This run uses the ASAP7 PDK with modified .lib files. The gates' delay, capacitance and power values were changed, so the results differ from those of the original ASAP7. The other PDK files (.lef, .gds, wire RC) are unchanged.

`src/rtl/gpio_led_fader.sv`:
```
`default_nettype none
// ============================================================================
//  Module   : gpio_led_fader
//  Purpose  : Fabric-side consumer of the MSS GPIO_x_M2F vector. Synchronises
//             the GPIO levels into the fabric clock domain, counts changes of
//             the synchronised vector and drives one soft-fading PWM LED per
//             channel. Each channel ramps its duty one step per prescaler tick
//             toward its GPIO level, so LEDs fade on/off instead of switching.
//  Ports    : FAB_CCC_GL0      - fabric clock, rising edge
//             POWER_ON_RESET_N - asynchronous active-low reset
//             GPIO_M2F[NCH]    - MSS GPIO levels, asynchronous to the clock
//             ENABLE           - fade/PWM enable, synchronous
//             LED_OUT[NCH]     - registered PWM LED drive
//             DUTY_BUSY[NCH]   - channel duty still moving toward its endpoint
//             CHG_PULSE        - one-cycle pulse on synchronised vector change
//             CHG_COUNT[16]    - saturating count of vector changes
//  Revision : 1.0 - initial release
// ============================================================================
module gpio_led_fader #(
    parameter int NCH         = 8,
    parameter int PWM_BITS    = 8,
    parameter int RAMP_DIV    = 1024,   // clocks per duty step, >= 2
    parameter int SYNC_STAGES = 2       // synchroniser depth, >= 2
) (
    input  logic             FAB_CCC_GL0,
    input  logic             POWER_ON_RESET_N,
    input  logic [NCH-1:0]   GPIO_M2F,
    input  logic             ENABLE,
    output logic [NCH-1:0]   LED_OUT,
    output logic [NCH-1:0]   DUTY_BUSY,
    output logic             CHG_PULSE,
    output logic [15:0]      CHG_COUNT
);

    localparam logic [PWM_BITS-1:0] c_DUTY_MAX   = '1;
    localparam logic [15:0]         c_COUNT_MAX  = 16'hFFFF;
    localparam int                  c_PRESC_W    = $clog2(RAMP_DIV);
    localparam logic [c_PRESC_W-1:0] c_PRESC_LAST = c_PRESC_W'(RAMP_DIV - 1);

    logic [NCH-1:0]       r_sync [SYNC_STAGES];
    logic [NCH-1:0]       r_gprev;
    logic                 r_chg_pulse;
    logic [15:0]          r_chg_count;
    logic [PWM_BITS-1:0]  r_pc;
    logic [c_PRESC_W-1:0] r_presc;
    logic [PWM_BITS-1:0]  r_duty [NCH];
    logic [NCH-1:0]       r_led;

    logic [NCH-1:0]       w_gs;
    logic                 w_tick;
    logic [NCH-1:0]       w_busy;

    assign w_gs = r_sync[SYNC_STAGES-1];

    // The prescaler is held at zero while disabled, but the gate on ENABLE is
    // still needed for the cycle in which ENABLE falls at the terminal count.
    assign w_tick = ENABLE && (r_presc == c_PRESC_LAST);

    // ------------------------------------------------------------------
    // Input synchroniser
    // ------------------------------------------------------------------
    always_ff @(posedge FAB_CCC_GL0 or negedge POWER_ON_RESET_N) begin
        if (!POWER_ON_RESET_N) begin
            for (int k = 0; k < SYNC_STAGES; k++) begin
                r_sync[k] <= '0;
            end
        end else begin
            r_sync[0] <= GPIO_M2F;
            for (int k = 1; k < SYNC_STAGES; k++) begin
                r_sync[k] <= r_sync[k-1];
            end
        end
    end

    // ------------------------------------------------------------------
    // Change detect and saturating change counter (independent of ENABLE).
    // Any number of bits flipping together is a single event.
    // ------------------------------------------------------------------
    always_ff @(posedge FAB_CCC_GL0 or negedge POWER_ON_RESET_N) begin
        if (!POWER_ON_RESET_N) begin
            r_gprev     <= '0;
            r_chg_pulse <= 1'b0;
            r_chg_count <= '0;
        end else begin
            r_gprev     <= w_gs;
            r_chg_pulse <= (w_gs != r_gprev);
            if (r_chg_pulse && (r_chg_count != c_COUNT_MAX)) begin
                r_chg_count <= r_chg_count + 16'd1;
            end
        end
    end

    // ------------------------------------------------------------------
    // Free-running PWM counter and ramp prescaler
    // ------------------------------------------------------------------
    always_ff @(posedge FAB_CCC_GL0 or negedge POWER_ON_RESET_N) begin
        if (!POWER_ON_RESET_N) begin
            r_pc    <= '0;
            r_presc <= '0;
        end else begin
            r_pc <= r_pc + 1'b1;
            if (!ENABLE || (r_presc == c_PRESC_LAST)) begin
                r_presc <= '0;
            end else begin
                r_presc <= r_presc + 1'b1;
            end
        end
    end

    // ------------------------------------------------------------------
    // Per-channel duty ramp and PWM output. Duty saturates at 0 and MAX;
    // a target reversal simply changes the step direction at the next tick.
    // Duty at MAX drives a solid 1 since (duty > pc) would leave one gap.
    // ------------------------------------------------------------------
    always_ff @(posedge FAB_CCC_GL0 or negedge POWER_ON_RESET_N) begin
        if (!POWER_ON_RESET_N) begin
            for (int i = 0; i < NCH; i++) begin
                r_duty[i] <= '0;
            end
            r_led <= '0;
        end else begin
            for (int i = 0; i < NCH; i++) begin
                if (w_tick) begin
                    if (w_gs[i] && (r_duty[i] != c_DUTY_MAX)) begin
                        r_duty[i] <= r_duty[i] + 1'b1;
                    end else if (!w_gs[i] && (r_duty[i] != '0)) begin
                        r_duty[i] <= r_duty[i] - 1'b1;
                    end
                end

                if (!ENABLE) begin
                    r_led[i] <= 1'b0;
                end else if (r_duty[i] == c_DUTY_MAX) begin
                    r_led[i] <= 1'b1;
                end else begin
                    r_led[i] <= (r_duty[i] > r_pc);
                end
            end
        end
    end

    // Busy while the duty has not reached the endpoint selected by its level.
    always_comb begin
        w_busy = '0;
        for (int i = 0; i < NCH; i++) begin
            w_busy[i] = w_gs[i] ? (r_duty[i] != c_DUTY_MAX) : (r_duty[i] != '0);
        end
    end

    assign LED_OUT   = r_led;
    assign DUTY_BUSY = w_busy;
    assign CHG_PULSE = r_chg_pulse;
    assign CHG_COUNT = r_chg_count;

endmodule
`default_nettype wire
```
`config.mk`:
```
export PLATFORM = asap7
export DESIGN_NAME = gpio_led_fader
export DESIGN_NICKNAME = d
export VERILOG_FILES = /design/src/rtl/gpio_led_fader.sv
export SDC_FILE = /design/constraint.sdc
export NUM_CORES = 1
export LEC_CHECK = 0
export BUFFER_PORTS_ARGS = -buffer_cell BUFx3_ASAP7_75t_R
export CAP_MARGIN = 20
export CELL_PAD_IN_SITES_DETAIL_PLACEMENT = 0
export CELL_PAD_IN_SITES_GLOBAL_PLACEMENT = 1
export CORE_MARGIN = 3
export CORE_UTILIZATION = 45
export CORNER = TC
export CTS_CLUSTER_SIZE = 16
export DETAILED_ROUTE_END_ITERATION = 6
export HOLD_SLACK_MARGIN = 5.0
export PLACE_DENSITY = 0.81
export SYNTH_ARGS = -nofsm -noshare
export SYNTH_HDL_FRONTEND = slang
export SYNTH_SLANG_ARGS = --single-unit
export TC_NLDM_LIB_FILES = /design/modified/asap7sc7p5t_AO_RVT_TT_nldm_211120.lib /design/modified/asap7sc7p5t_INVBUF_RVT_TT_nldm_220122.lib /design/modified/asap7sc7p5t_OA_RVT_TT_nldm_211120.lib /design/modified/asap7sc7p5t_SIMPLE_RVT_TT_nldm_211120.lib /design/modified/asap7sc7p5t_SEQ_RVT_TT_nldm_220123.lib
```
`constraint.sdc`:
```
# times in ps, capacitances in fF
create_clock -name FAB_CCC_GL0 -period 790 [get_ports FAB_CCC_GL0]
set_input_delay 158 -clock FAB_CCC_GL0 [delete_from_list [all_inputs] [get_ports FAB_CCC_GL0]]
set_output_delay 158 -clock FAB_CCC_GL0 [all_outputs]
set_load 1 [all_outputs]
```
`asap7_excerpts/config.mk`:
```
# Excerpt of asap7/config.mk
# The design's config.mk overrides what is set with ?=.
export DONT_USE_CELLS          = *x1p*_ASAP7* *xp*_ASAP7*
export DONT_USE_CELLS          += SDF* ICG*
export IO_PLACER_H             ?= M4
export IO_PLACER_V             ?= M5
export MIN_ROUTING_LAYER       ?= M2
export MIN_CLK_ROUTING_LAYER   ?= M4
export MAX_ROUTING_LAYER       ?= M7
```
`asap7_excerpts/tech.lef`:
```
# Excerpt of asap7/lef/asap7_tech_1x_201209.lef
LAYER M2
  TYPE ROUTING ;
  DIRECTION HORIZONTAL ;
  WIDTH 0.018 ;
  PITCH 0.045 0.036 ;
END M2
LAYER M3
  TYPE ROUTING ;
  DIRECTION VERTICAL ;
  PITCH 0.036 ;
  WIDTH 0.018 ;
END M3
LAYER M4
  TYPE ROUTING ;
  DIRECTION HORIZONTAL ;
  PITCH 0.048 ;
  WIDTH 0.024 ;
END M4
LAYER M5
  TYPE ROUTING ;
  DIRECTION VERTICAL ;
  PITCH 0.048 ;
  WIDTH 0.024 ;
END M5
LAYER M6
  TYPE ROUTING ;
  DIRECTION HORIZONTAL ;
  PITCH 0.064 ;
  WIDTH 0.032 ;
END M6
LAYER M7
  TYPE ROUTING ;
  DIRECTION VERTICAL ;
  PITCH 0.064 ;
  WIDTH 0.032 ;
  TYPE ROUTING ;
  DIRECTION VERTICAL ;
END M7
# Excerpt of asap7/lef/asap7sc7p5t_28_R_1x_220121a.lef
SITE asap7sc7p5t
  CLASS CORE ;
  SIZE 0.054 BY 0.270 ;
END asap7sc7p5t
```
`asap7_excerpts/setRC.tcl`:
```
# Excerpt of asap7/setRC.tcl
# kohm/um and fF/um, for estimates until the routed wires are extracted.
set_layer_rc -layer M2 -resistance 4.62311E-02 -capacitance 1.84542E-01
set_layer_rc -layer M3 -resistance 3.63251E-02 -capacitance 1.53955E-01
set_layer_rc -layer M4 -resistance 2.03083E-02 -capacitance 1.89434E-01
set_layer_rc -layer M5 -resistance 1.93005E-02 -capacitance 1.71593E-01
set_layer_rc -layer M6 -resistance 1.18619E-02 -capacitance 1.76146E-01
set_layer_rc -layer M7 -resistance 1.25311E-02 -capacitance 1.47030E-01
set_wire_rc -signal -resistance 3.23151E-02 -capacitance 1.73323E-01
set_wire_rc -clock -resistance 5.13971E-02 -capacitance 1.44549E-01
```
`asap7_excerpts/modified/cells.lib`:
```
/* modified .lib: these are not the original PDK's values */
/* Excerpt of the modified library that the flow read. Cells: for some kinds of gate, the type with
   the most instances after synthesis. Some cells of the worst setup path after layout are included.
   Delay tables are given for some arcs of that path, cut to the rows and columns near its slews and
   loads. The other tables are samples, cut to their first index points. Units and nominal
   conditions, the same in each file, are given once. Everything else is left out. */
/* /design/modified/asap7sc7p5t_AO_RVT_TT_nldm_211120.lib (modified) */
library (asap7sc7p5t_AO_RVT_TT_nldm_211120) {
  delay_model : table_lookup;
  capacitive_load_unit (1,ff);
  leakage_power_unit : "1pW";
  time_unit : "1ps";
  voltage_unit : "1V";
  input_threshold_pct_fall : 50;
  input_threshold_pct_rise : 50;
  nom_voltage : 0.7;
  output_threshold_pct_fall : 50;
  output_threshold_pct_rise : 50;
  slew_lower_threshold_pct_fall : 10;
  slew_lower_threshold_pct_rise : 10;
  slew_upper_threshold_pct_fall : 90;
  slew_upper_threshold_pct_rise : 90;
  lu_table_template (delay_template_7x7_x1) {
    variable_1 : input_net_transition;
    variable_2 : total_output_net_capacitance;
  }
  cell (AO21x1_ASAP7_75t_R) {
    area : 0.08748;
    leakage_power () {
      value : 124.973;
    }
    pin (Y) {
      direction : output;
      function : "(A1 * A2) + (B)";
      timing () {
        related_pin : "A1";
        timing_sense : positive_unate;
        timing_type : combinational;
        cell_rise (delay_template_7x7_x1) {
          index_1 ("5, 10, 20");
          index_2 ("0.72, 1.44, 2.88");
          values ( \
            "13.1262, 15.7026, 20.3841", \
            "13.9984, 16.5735, 21.2507", \
            "15.6005, 18.1784, 22.8651" \
          );
        }
      }
    }
    pin (A1) {
      direction : input;
      capacitance : 0.43926;
    }
    pin (A2) {
      direction : input;
      capacitance : 0.450316;
    }
    pin (B) {
      direction : input;
      capacitance : 0.450882;
    }
  }
}
/* /design/modified/asap7sc7p5t_INVBUF_RVT_TT_nldm_220122.lib (modified) */
library (asap7sc7p5t_INVBUF_RVT_TT_nldm_211120) {
  lu_table_template (delay_template_7x7_x1) {
    variable_1 : input_net_transition;
    variable_2 : total_output_net_capacitance;
  }
  power_lut_template (power_template_7x7_x1) {
    variable_1 : input_transition_time;
    variable_2 : total_output_net_capacitance;
  }
  cell (BUFx2_ASAP7_75t_R) {
    area : 0.0729;
    leakage_power () {
      value : 229.196;
    }
    pin (Y) {
      direction : output;
      function : "A";
    }
    pin (A) {
      direction : input;
      capacitance : 0.486194;
    }
  }
  cell (BUFx3_ASAP7_75t_R) {
    area : 0.08748;
    pin (Y) {
      direction : output;
      function : "A";
      timing () {
        related_pin : "A";
        timing_sense : positive_unate;
        timing_type : combinational;
        cell_fall (delay_template_7x7_x1) {
          index_1 ("10, 20, 40");
          index_2 ("1.44, 2.88, 5.76");
          values ( \
            "12.6497, 14.1908, 16.7833", \
            "15.1955, 16.7231, 19.3012", \
            "19.4777, 21.0847, 23.7484" \
          );
        }
      }
    }
    pin (A) {
      direction : input;
      capacitance : 0.572927;
    }
  }
  cell (INVx1_ASAP7_75t_R) {
    area : 0.04374;
    leakage_power () {
      value : 64.4601;
    }
    pin (Y) {
      direction : output;
      function : "!A";
      timing () {
        related_pin : "A";
        timing_sense : negative_unate;
        timing_type : combinational;
        cell_rise (delay_template_7x7_x1) {
          index_1 ("5, 10, 20");
          index_2 ("0.72, 1.44");
          values ( \
            "5.24943, 7.47935", \
            "6.61151, 8.82808", \
            "8.81083, 11.6041" \
          );
        }
      }
      internal_power () {
        related_pin : "A";
        rise_power (power_template_7x7_x1) {
          index_1 ("5, 10, 20");
          index_2 ("0.72, 1.44, 2.88");
          values ( \
            "0.12036, 0.123509, 0.125637", \
            "0.115075, 0.118046, 0.118955", \
            "0.113221, 0.115099, 0.118833" \
          );
        }
      }
    }
    pin (A) {
      direction : input;
      capacitance : 0.663323;
    }
  }
}
/* /design/modified/asap7sc7p5t_OA_RVT_TT_nldm_211120.lib (modified) */
library (asap7sc7p5t_OA_RVT_TT_nldm_211120) {
  lu_table_template (delay_template_7x7_x1) {
    variable_1 : input_net_transition;
    variable_2 : total_output_net_capacitance;
  }
  cell (OA21x2_ASAP7_75t_R) {
    area : 0.10206;
    leakage_power () {
      value : 172.487;
    }
    pin (Y) {
      direction : output;
      function : "(A1 * B) + (A2 * B)";
      timing () {
        related_pin : "A2";
        timing_sense : positive_unate;
        timing_type : combinational;
        cell_fall (delay_template_7x7_x1) {
          index_1 ("5, 10, 20, 40");
          index_2 ("2.88, 5.76");
          values ( \
            "25.8428, 31.2959", \
            "27.1484, 32.588", \
            "30.1403, 35.5937", \
            "35.8769, 41.3535" \
          );
        }
      }
    }
    pin (A1) {
      direction : input;
      capacitance : 0.493669;
    }
    pin (A2) {
      direction : input;
      capacitance : 0.520553;
    }
    pin (B) {
      direction : input;
      capacitance : 0.509662;
    }
  }
}
/* /design/modified/asap7sc7p5t_SIMPLE_RVT_TT_nldm_211120.lib (modified) */
library (asap7sc7p5t_SIMPLE_RVT_TT_nldm_211120) {
  lu_table_template (delay_template_7x7_x1) {
    variable_1 : input_net_transition;
    variable_2 : total_output_net_capacitance;
  }
  power_lut_template (power_template_7x7_x1) {
    variable_1 : input_transition_time;
    variable_2 : total_output_net_capacitance;
  }
  cell (AND4x1_ASAP7_75t_R) {
    area : 0.10206;
    leakage_power () {
      value : 100.419;
    }
    pin (Y) {
      direction : output;
      function : "(A * B * C * D)";
      timing () {
        related_pin : "A";
        timing_sense : positive_unate;
        timing_type : combinational;
        cell_rise (delay_template_7x7_x1) {
          index_1 ("5, 10, 20");
          index_2 ("0.72, 1.44, 2.88");
          values ( \
            "19.548, 22.6098, 27.7911", \
            "20.3858, 23.4738, 28.6169", \
            "22.3254, 25.384, 30.5476" \
          );
        }
      }
    }
    pin (A) {
      direction : input;
      capacitance : 0.529212;
    }
    pin (B) {
      direction : input;
      capacitance : 0.491744;
    }
    pin (C) {
      direction : input;
      capacitance : 0.488881;
    }
    pin (D) {
      direction : input;
      capacitance : 0.505323;
    }
  }
  cell (MAJx2_ASAP7_75t_R) {
    area : 0.13122;
    leakage_power () {
      value : 220.238;
    }
    pin (Y) {
      direction : output;
      function : "(A * B) + (A * C) + (B * C)";
      timing () {
        related_pin : "A";
        timing_sense : positive_unate;
        timing_type : combinational;
        cell_rise (delay_template_7x7_x1) {
          index_1 ("5, 10, 20");
          index_2 ("1.44, 2.88, 5.76");
          values ( \
            "13.9562, 16.4326, 20.6375", \
            "14.9062, 17.3777, 21.5824", \
            "16.9894, 19.4513, 23.6554" \
          );
        }
      }
    }
    pin (A) {
      direction : input;
      capacitance : 0.555785;
    }
    pin (B) {
      direction : input;
      capacitance : 1.04877;
    }
    pin (C) {
      direction : input;
      capacitance : 0.891879;
    }
  }
  cell (NAND2x1_ASAP7_75t_R) {
    area : 0.08748;
    leakage_power () {
      value : 120.431;
    }
    pin (Y) {
      direction : output;
      function : "(!A) + (!B)";
      timing () {
        related_pin : "A";
        timing_sense : negative_unate;
        timing_type : combinational;
        cell_rise (delay_template_7x7_x1) {
          index_1 ("5, 10, 20");
          index_2 ("0.72, 1.44");
          values ( \
            "7.05643, 9.07208", \
            "8.2229, 10.3047", \
            "10.7105, 12.7531" \
          );
        }
      }
    }
    pin (A) {
      direction : input;
      capacitance : 0.742637;
    }
    pin (B) {
      direction : input;
      capacitance : 0.742748;
    }
  }
  cell (NOR2x1_ASAP7_75t_R) {
    area : 0.08748;
    leakage_power () {
      value : 87.8072;
    }
    pin (Y) {
      direction : output;
      function : "(!A * !B)";
      timing () {
        related_pin : "A";
        timing_sense : negative_unate;
        timing_type : combinational;
        cell_rise (delay_template_7x7_x1) {
          index_1 ("5, 10");
          index_2 ("0.72, 1.44, 2.88");
          values ( \
            "10.0658, 13.1087, 19.1032", \
            "11.6966, 14.7635, 20.7891" \
          );
        }
      }
    }
    pin (A) {
      direction : input;
      capacitance : 0.710966;
    }
    pin (B) {
      direction : input;
      capacitance : 0.722198;
    }
  }
  cell (OR2x2_ASAP7_75t_R) {
    area : 0.08748;
    pin (Y) {
      direction : output;
      function : "(A) + (B)";
      timing () {
        related_pin : "A";
        timing_sense : positive_unate;
        timing_type : combinational;
        cell_fall (delay_template_7x7_x1) {
          index_1 ("20, 40, 80");
          index_2 ("1.44, 2.88");
          values ( \
            "29.1783, 32.8437", \
            "34.1511, 37.8474", \
            "41.4385, 45.3533" \
          );
        }
      }
    }
    pin (A) {
      direction : input;
      capacitance : 0.359769;
    }
    pin (B) {
      direction : input;
      capacitance : 0.369742;
    }
  }
  cell (OR3x1_ASAP7_75t_R) {
    area : 0.08748;
    leakage_power () {
      value : 109.653;
    }
    pin (Y) {
      direction : output;
      function : "(A) + (B) + (C)";
    }
    pin (A) {
      direction : input;
      capacitance : 0.419971;
    }
    pin (B) {
      direction : input;
      capacitance : 0.392674;
    }
    pin (C) {
      direction : input;
      capacitance : 0.392877;
    }
  }
  cell (OR5x1_ASAP7_75t_R) {
    area : 0.11664;
    pin (Y) {
      direction : output;
      function : "(A) + (B) + (C) + (D) + (E)";
      timing () {
        related_pin : "C";
        timing_sense : positive_unate;
        timing_type : combinational;
        cell_fall (delay_template_7x7_x1) {
          index_1 ("40, 80, 160");
          index_2 ("1.44, 2.88");
          values ( \
            "58.4043, 66.1673", \
            "65.3806, 73.3781", \
            "75.7303, 83.9455" \
          );
        }
      }
    }
    pin (A) {
      direction : input;
      capacitance : 0.366829;
    }
    pin (B) {
      direction : input;
      capacitance : 0.333464;
    }
    pin (C) {
      direction : input;
      capacitance : 0.332284;
    }
    pin (D) {
      direction : input;
      capacitance : 0.332732;
    }
    pin (E) {
      direction : input;
      capacitance : 0.35922;
    }
  }
  cell (TIEHIx1_ASAP7_75t_R) {
    area : 0.04374;
    leakage_power () {
      value : 1.13988;
    }
    pin (H) {
      direction : output;
      function : "1";
    }
  }
  cell (XNOR2x2_ASAP7_75t_R) {
    area : 0.16038;
    leakage_power () {
      value : 302.767;
    }
    pin (Y) {
      direction : output;
      function : "(A * B) + (!A * !B)";
      timing () {
        related_pin : "A";
        timing_sense : positive_unate;
        timing_type : combinational;
        when : "B";
        cell_rise (delay_template_7x7_x1) {
          index_1 ("5, 10, 20");
          index_2 ("1.44, 2.88");
          values ( \
            "17.205, 20.1086", \
            "18.1121, 21.0153", \
            "19.8784, 22.772" \
          );
        }
      }
      internal_power () {
        related_pin : "B";
        when : "!A";
        rise_power (power_template_7x7_x1) {
          index_1 ("5, 10, 20");
          index_2 ("1.44, 2.88");
          values ( \
            "0.509279, 0.51743", \
            "0.505161, 0.512975", \
            "0.499098, 0.506912" \
          );
        }
      }
    }
    pin (A) {
      direction : input;
      capacitance : 1.02129;
    }
    pin (B) {
      direction : input;
      capacitance : 0.987365;
    }
  }
}
/* /design/modified/asap7sc7p5t_SEQ_RVT_TT_nldm_220123.lib (modified) */
library (asap7sc7p5t_SEQ_RVT_TT_nldm_220123) {
  lu_table_template (delay_template_7x7) {
    variable_1 : input_net_transition;
    variable_2 : total_output_net_capacitance;
  }
  power_lut_template (passive_power_template_7x1) {
    variable_1 : input_transition_time;
  }
  cell (DFFASRHQNx1_ASAP7_75t_R) {
    area : 0.37908;
    leakage_power () {
      value : 288.555;
    }
    pin (QN) {
      direction : output;
      function : "IQN";
      timing () {
        related_pin : "CLK";
        timing_sense : non_unate;
        timing_type : rising_edge;
        cell_fall (delay_template_7x7) {
          index_1 ("10, 20, 40");
          index_2 ("5.76, 11.52");
          values ( \
            "78.2558, 98.7943", \
            "81.4508, 101.991", \
            "86.8389, 107.394" \
          );
        }
      }
    }
    pin (CLK) {
      direction : input;
      capacitance : 0.384206;
      internal_power () {
        when : "(!D * !RESETN * !SETN * !QN)";
        rise_power (passive_power_template_7x1) {
          index_1 ("5, 10");
          values ( \
            "0.368479, 0.364469" \
          );
        }
      }
    }
    pin (D) {
      direction : input;
      capacitance : 0.466194;
    }
    pin (RESETN) {
      direction : input;
      capacitance : 0.614026;
    }
    pin (SETN) {
      direction : input;
      capacitance : 0.895944;
    }
    ff (IQN,IQNN) {
      clear : "!SETN";
      clocked_on : "CLK";
      next_state : "!D";
      preset : "!RESETN";
    }
  }
}
```
Results with the modified .lib:
# After elaboration in Yosys (flattened, before gate mapping)

Cells that the tools add are included.

Register bits after elaboration: 131
Word-level logic and storage cells: 155

Add/sub/neg operators: 19
Magnitude comparators: 8
Equality and inequality tests: 19
Multiplexer cells: 41
Reductions and logical operators: 52

Operators by type and width:

| operator                                          | number |
|---|---|
| two-way mux 8 bit                                 | 16 |
| adder 8 x 1 -> 8 bit (second input constant)      | 9 |
| == test 8 bit (second input constant)             | 8 |
| greater-than comparator 8 bit                     | 8 |
| inequality test 8 bit (second input constant)     | 8 |
| nonzero test 8 bit                                | 8 |
| subtractor 8 x 1 -> 8 bit (second input constant) | 8 |
| two-way mux 1 bit                                 | 24 |
| logical AND 1 bit                                 | 18 |
| adder 16 x 1 -> 16 bit (second input constant)    | 1 |
| inequality test 16 bit (second input constant)    | 1 |
| AND reduction 2 bit                               | 8 |
| nonzero test 2 bit                                | 8 |
| adder 10 x 1 -> 10 bit (second input constant)    | 1 |
| == test 10 bit (second input constant)            | 1 |
| two-way mux 10 bit                                | 1 |
| logical NOT 1 bit                                 | 9 |
| inequality test 8 bit                             | 1 |
| logical OR 1 bit                                  | 1 |

# Depth between registers and ports, before layout

Depth in word-level cells: 4
Mapped depth: 12

# Worst setup path before layout

No wires, ideal clock.

Kind: register to register
Start: register r_duty[4] in the netlist's numbering
End: register r_duty[6] in the netlist's numbering
Library setup time: 17.8 ps
Data arrival time: 361.3 ps
Data required time: 772.2 ps
Path slack: 410.9 ps
Stages on the path, launching flop included: 12
Path buffers: 0
Cells stage by stage: DFFASRHQNx1 > OR5x1 > NOR2x1 > NOR2x1 > INVx1 > FAx1 > OR4x1 > OA21x2 > OA22x2 > XNOR2x2 > AO21x1 > OA21x2

Longest elaborated chain between the ends: 4

Ends and longest elaborated chain:

| item                                                                              | RTL line | RTL |
|---|---|---|
| start, declared                                                                   | 46       | `logic [PWM_BITS-1:0] r_duty [NCH];` |
| start signal, assigned by index                                                   | 125      | `r_duty[i] <= r_duty[i] + 1'b1;` |
| start signal, assigned by index                                                   | 127      | `r_duty[i] <= r_duty[i] - 1'b1;` |
| parallel branches: the longest is 4 deep, another holds subtractor 8 x 1 -> 8 bit | n/a      |  |

Parallel ways; which one is timed is not known. The select of a mux whose other input is x is not followed.
A chain may end at the register's enable or synchronous reset.

# Worst setup path in the final report

Start: register r_duty[12] in the netlist's numbering
End: output port DUTY_BUSY[6]

Longest elaborated chain between the ends: 2

Ends and longest elaborated chain:

| item                                                        | RTL line | RTL |
|---|---|---|
| inequality test 8 bit or nonzero test 8 bit (tied branches) | 146      | `w_busy[i] = w_gs[i] ? (r_duty[i] != c_DUTY_MAX) : (r_duty[i] != '0);` |
| two-way mux 1 bit (*)                                       | 146      |  |
| end, declared                                               | 30       | `output logic [NCH-1:0] DUTY_BUSY,` |

Every way passes the cells marked *; elsewhere a longest branch is shown, timed or not.

# Cells and area after synthesis, for the excerpt's cell types

Instances and area:

| cell type                     | number | total area (µm²) |
|---|---|---|
| DFFASRHQNx1                   | 131    | 49.659 |
| INVx1                         | 130    | 5.686 |
| XNOR2x2                       | 80     | 12.830 |
| BUFx2                         | 53     | 3.864 |
| AO21x1                        | 41     | 3.587 |
| OA21x2                        | 40     | 4.082 |
| AND4x1                        | 38     | 3.878 |
| NAND2x1                       | 36     | 3.149 |
| OR3x1                         | 34     | 2.974 |
| NOR2x1                        | 20     | 1.750 |
| MAJx2                         | 13     | 1.706 |
| OR5x1                         | 13     | 1.516 |
| OR2x2                         | 13     | 1.137 |
| BUFx3                         | 1      | 0.087 |
| TIEHIx1                       | 1      | 0.044 |
| types not in the excerpt (21) | 222    | 26.434 |
| total                         | 866    | 122.385 |

# Worst setup path after layout, arc by arc

With extracted wires. A load is pins plus wire; the timer also models wire resistance, so a delay can differ from the table's value at that load.

Kind: register to output
Clock arrival at the launching flip-flop: 53.7 ps

Arcs:

| cell type   | arc       | edges        | wire delay to the input (ps) | input transition (ps) | output load (fF) | cell delay (ps) | arrival at the output (ps) |
|---|---|---|---|---|---|---|---|
| DFFASRHQNx1 | CLK to QN | rise to fall | 0.0                          | 10.5                  | 7.80             | 85.0            | 138.7 |
| OR5x1       | C to Y    | fall to fall | 1.3                          | 69.5                  | 2.32             | 68.3            | 208.3 |
| OR2x2       | A to Y    | fall to fall | 0.2                          | 31.2                  | 1.61             | 32.4            | 240.9 |
| OA21x2      | A2 to Y   | fall to fall | 0.1                          | 13.3                  | 3.27             | 28.8            | 269.7 |
| BUFx3       | A to Y    | fall to fall | 0.3                          | 18.7                  | 1.58             | 15.0            | 284.9 |

Data arrival time: 285.1 ps
Data required time: 632.0 ps
Path slack: 346.9 ps

Results with the modified .lib:
==> impl_metrics.ini <==
[run_status]
status = complete, no violations

[floorplanning]
die_area_um2 = 506
initial_core_util_pct = 46.0
boundaryPins = 44
core.rowCount = 60
core_um2 = 266
die_w_um = 22.5
die-height_um = 22.5

[setup_path]
worstPathMaxFanout = 12
critPathKind = reg -> out
reg2reg_to = r_duty[6]$_DFFE_PN0P_
worstPathRequired_ps = 632
rr_worst_depth = 11
critPathArrivalTime_ps = 285
reg2reg_from = r_duty[5]$_DFFE_PN0P_
rrSetupSlack_ps = 375
end_kind = output port
start_kind = flip-flop

[placed_design]
dpl-instance-area_um2 = 131
io_buffers = 43
place_ws_ps = 379
dpl.hpwl_um = 1670
gp_congestion = 0.535

[route]
dr.first_iter.drc_count = 175
drt_pass1_iterations = 4
wire_per_inst_um = 2.08
drc = 0
drt_wl_total_um = 2370
via_count = 8294
vias_per_cell = 7.29
ant_nets = 0

[run]
maxCapViolations = 0

[finish]
fin_nets = 1024
multi_input_area_um2 = 63.0
antenna-diode-count = 0
mostFrequentLayoutCells = DFFASRHQNx1, TIEHIx1, INVx1
area_delta_synth_final_pct = 12.6
final_area_um2 = 138
regArea_um2 = 49.7
fillers = 1371
drive_gt1_share_pct = 28.3

[timing]
finalClockSkew_ps = 4.22
post-route-min-period_ps = 443
setup_viol = 0
tns_ps = 0
whs_ps = 39.7
final_max_slew_viol_count = 0
slew_headroom_pct = 35.3
fin_ws_ps = 347
hold_viol_final = 0
rsz0062_at_grt = no
finalCritPeriodShare_pct = 56.1
worstMarginPinSlew_ps = 207
timing.fmax_mhz = 2260

[cts]
cts.sinks = 131
cts-hold-fix-buffers = 0
cts_buffer_depth = 2
clockRootBuffer = BUFx4
insertion_delay_ps = 54
htreeDepth = 4
cts_post_setup_buffers_inserted = 0
cts_buffers = 17
tritoncts = done
cts_resized = 0
path_clk_slew_ps = 11

[global_route]
track_usage_pct = 5.56
grt_max_degree = 70
grt_pass1_wl_um = 3750
grt-ovfl-total = 0
grt_pass1_vias = 7120

[pwr]
clockPowerShare_pct = 46.6
power_frac_seq_pct = 42.4
p_int_uw = 425
switching_power_uw = 108
swShare_pct = 20.3
power.density_nw_per_um2 = 3870
leakagePower_uw = 0.134
p_comb_share_pct = 10.9
irDropWorstVdd_uv = 2210

[logic_synthesis]
netlist_instances = 866
yosysSeqAreaShare_pct = 40.6
ys_types = 36
syn_area_um2 = 122
synth_largest_area_cell = DFFASRHQNx1
ys_ff_latch = 131
synth_top_area_share_pct = 40.6
synth_warnings = 1
synth_area_per_cell_um2 = 0.141
synth_area_leaders = DFFASRHQNx1, XNOR2x2, INVx1, OA21x2, AND4x1

[min_path]
hold_path.class = reg -> reg
whs_path_depth = 1
holdPathEnd = w_gs[0]$_DFF_PN0_
holdCritStartpoint = r_sync[8]$_DFF_PN0_
worst max path at each step:
stage	start	to	slack (ps)	cells past startpoint
CTS	r_duty[12]$_DFFE_PN0P_	DUTY_BUSY[6]	346	4
detailed placement	ENABLE	r_duty[39]$_DFFE_PN0P_	379	7
global route	r_duty[12]$_DFFE_PN0P_	DUTY_BUSY[6]	335	4
global placement	ENABLE	r_duty[39]$_DFFE_PN0P_	381	7
floorplan	r_duty[4]$_DFFE_PN0P_	r_duty[6]$_DFFE_PN0P_	411	11
finish	r_duty[12]$_DFFE_PN0P_	DUTY_BUSY[6]	347	4
worst max-delay path, cell delays in order, from the launching register on:
cell and delay [ps]:
DFFASRHQNx1 85, OR5x1 68, OR2x2 32, OA21x2 29, BUFx3 15
power by group through the flow:
| stage | Clock [uW] | Sequential [uW] | Combinational [uW] |
|---|---|---|---|
| detailed placement | 0 | 230 | 59.0 |
| CTS | 252 | 227 | 59.2 |
| floorplan | 0 | 227 | 42.6 |
| global route | 258 | 227 | 62.5 |
| finish | 249 | 226 | 58.3 |
| global placement | 0 | 229 | 58.6 |
layout make-up:
class / instances / share of cell area, %
tie cells: 131 / 4.16
inverters: 130 / 4.12
clock buffers: 27 / 4.39
multi-input cells: 550 / 45.7
clock inverters: 5 / 0.243
repair buffers: 44 / 2.79
flip-flops and latches: 131 / 36.0
well taps: 120 / 2.54
cell usage after synthesis, drive strengths merged:
cell type	count
AOI221	3
INV	130
AOI211	3
NOR2	20
OAI22	5
OR2	13
NOR3	1
AO221	7
BUF	54
NAND2	36
OA22	1
OA21	40
AOI21	15
DFFASRHQN	131
AND4	38
MAJ	13
AOI22	6
AO22	13
OA211	14
XOR2	14
AND5	6
OR5	13
TIEHI	1
AO21	41
AND2	30
OR3	34
OA222	4
AO32	4
AND3	36
XNOR2	82
OR4	32
OAI21	18
FA	8
per-layer routing:
| metal | global-route usage, % | vias to the layer above | wire, um |
|---|---|---|---|
| M7 | 0 | - | 0 |
| M6 | 0 | 0 | 0 |
| M5 | 0.925 | 0 | 28 |
| M4 | 1.47 | 35 | 175 |
| M3 | 10.9 | 432 | 1180 |
| M2 | 13.7 | 4736 | 984 |
| M1 | - | 3091 | - |
state kept, by name, indices dropped and copies added (netlist names):
| register | flops |
|---|---|
| r_duty | 64 |
| CHG_COUNT | 16 |
| r_presc | 10 |
| LED_OUT | 8 |
| r_gprev | 8 |
| r_pc | 8 |
| r_sync | 8 |
| w_gs | 8 |
| CHG_PULSE | 1 |
per-stage QoR:
| step | utilization, % | total power, uW | instances |
|---|---|---|---|
| 2_1_floorplan | - | 270 | 996 |
| 3_3_place_gp | 49.4 | 288 | 1106 |
| 3_5_place_dp | 49.4 | 289 | 1106 |
| 4_1_cts | 51.8 | 538 | 1138 |
| 5_1_grt | 51.8 | 547 | 1138 |
| 6_report | 51.8 | 534 | 1138 |
cells by family (layout without fill, tap and decap cells):
kind of cell	Yosys count	count (layout)	share of synthesized area, %
AO/OA/AOI/OAI	174	174	16.3
XOR/XNOR	96	96	12.6
adder cells (fa/ha/maj)	21	21	2.73
buffers and inverters	184	206	7.87
flip-flops	131	131	40.6
other	1	131	0.0357
AND/OR/NAND/NOR	259	259	19.9
No activity file was read; power rests on OpenSTA's default activity.
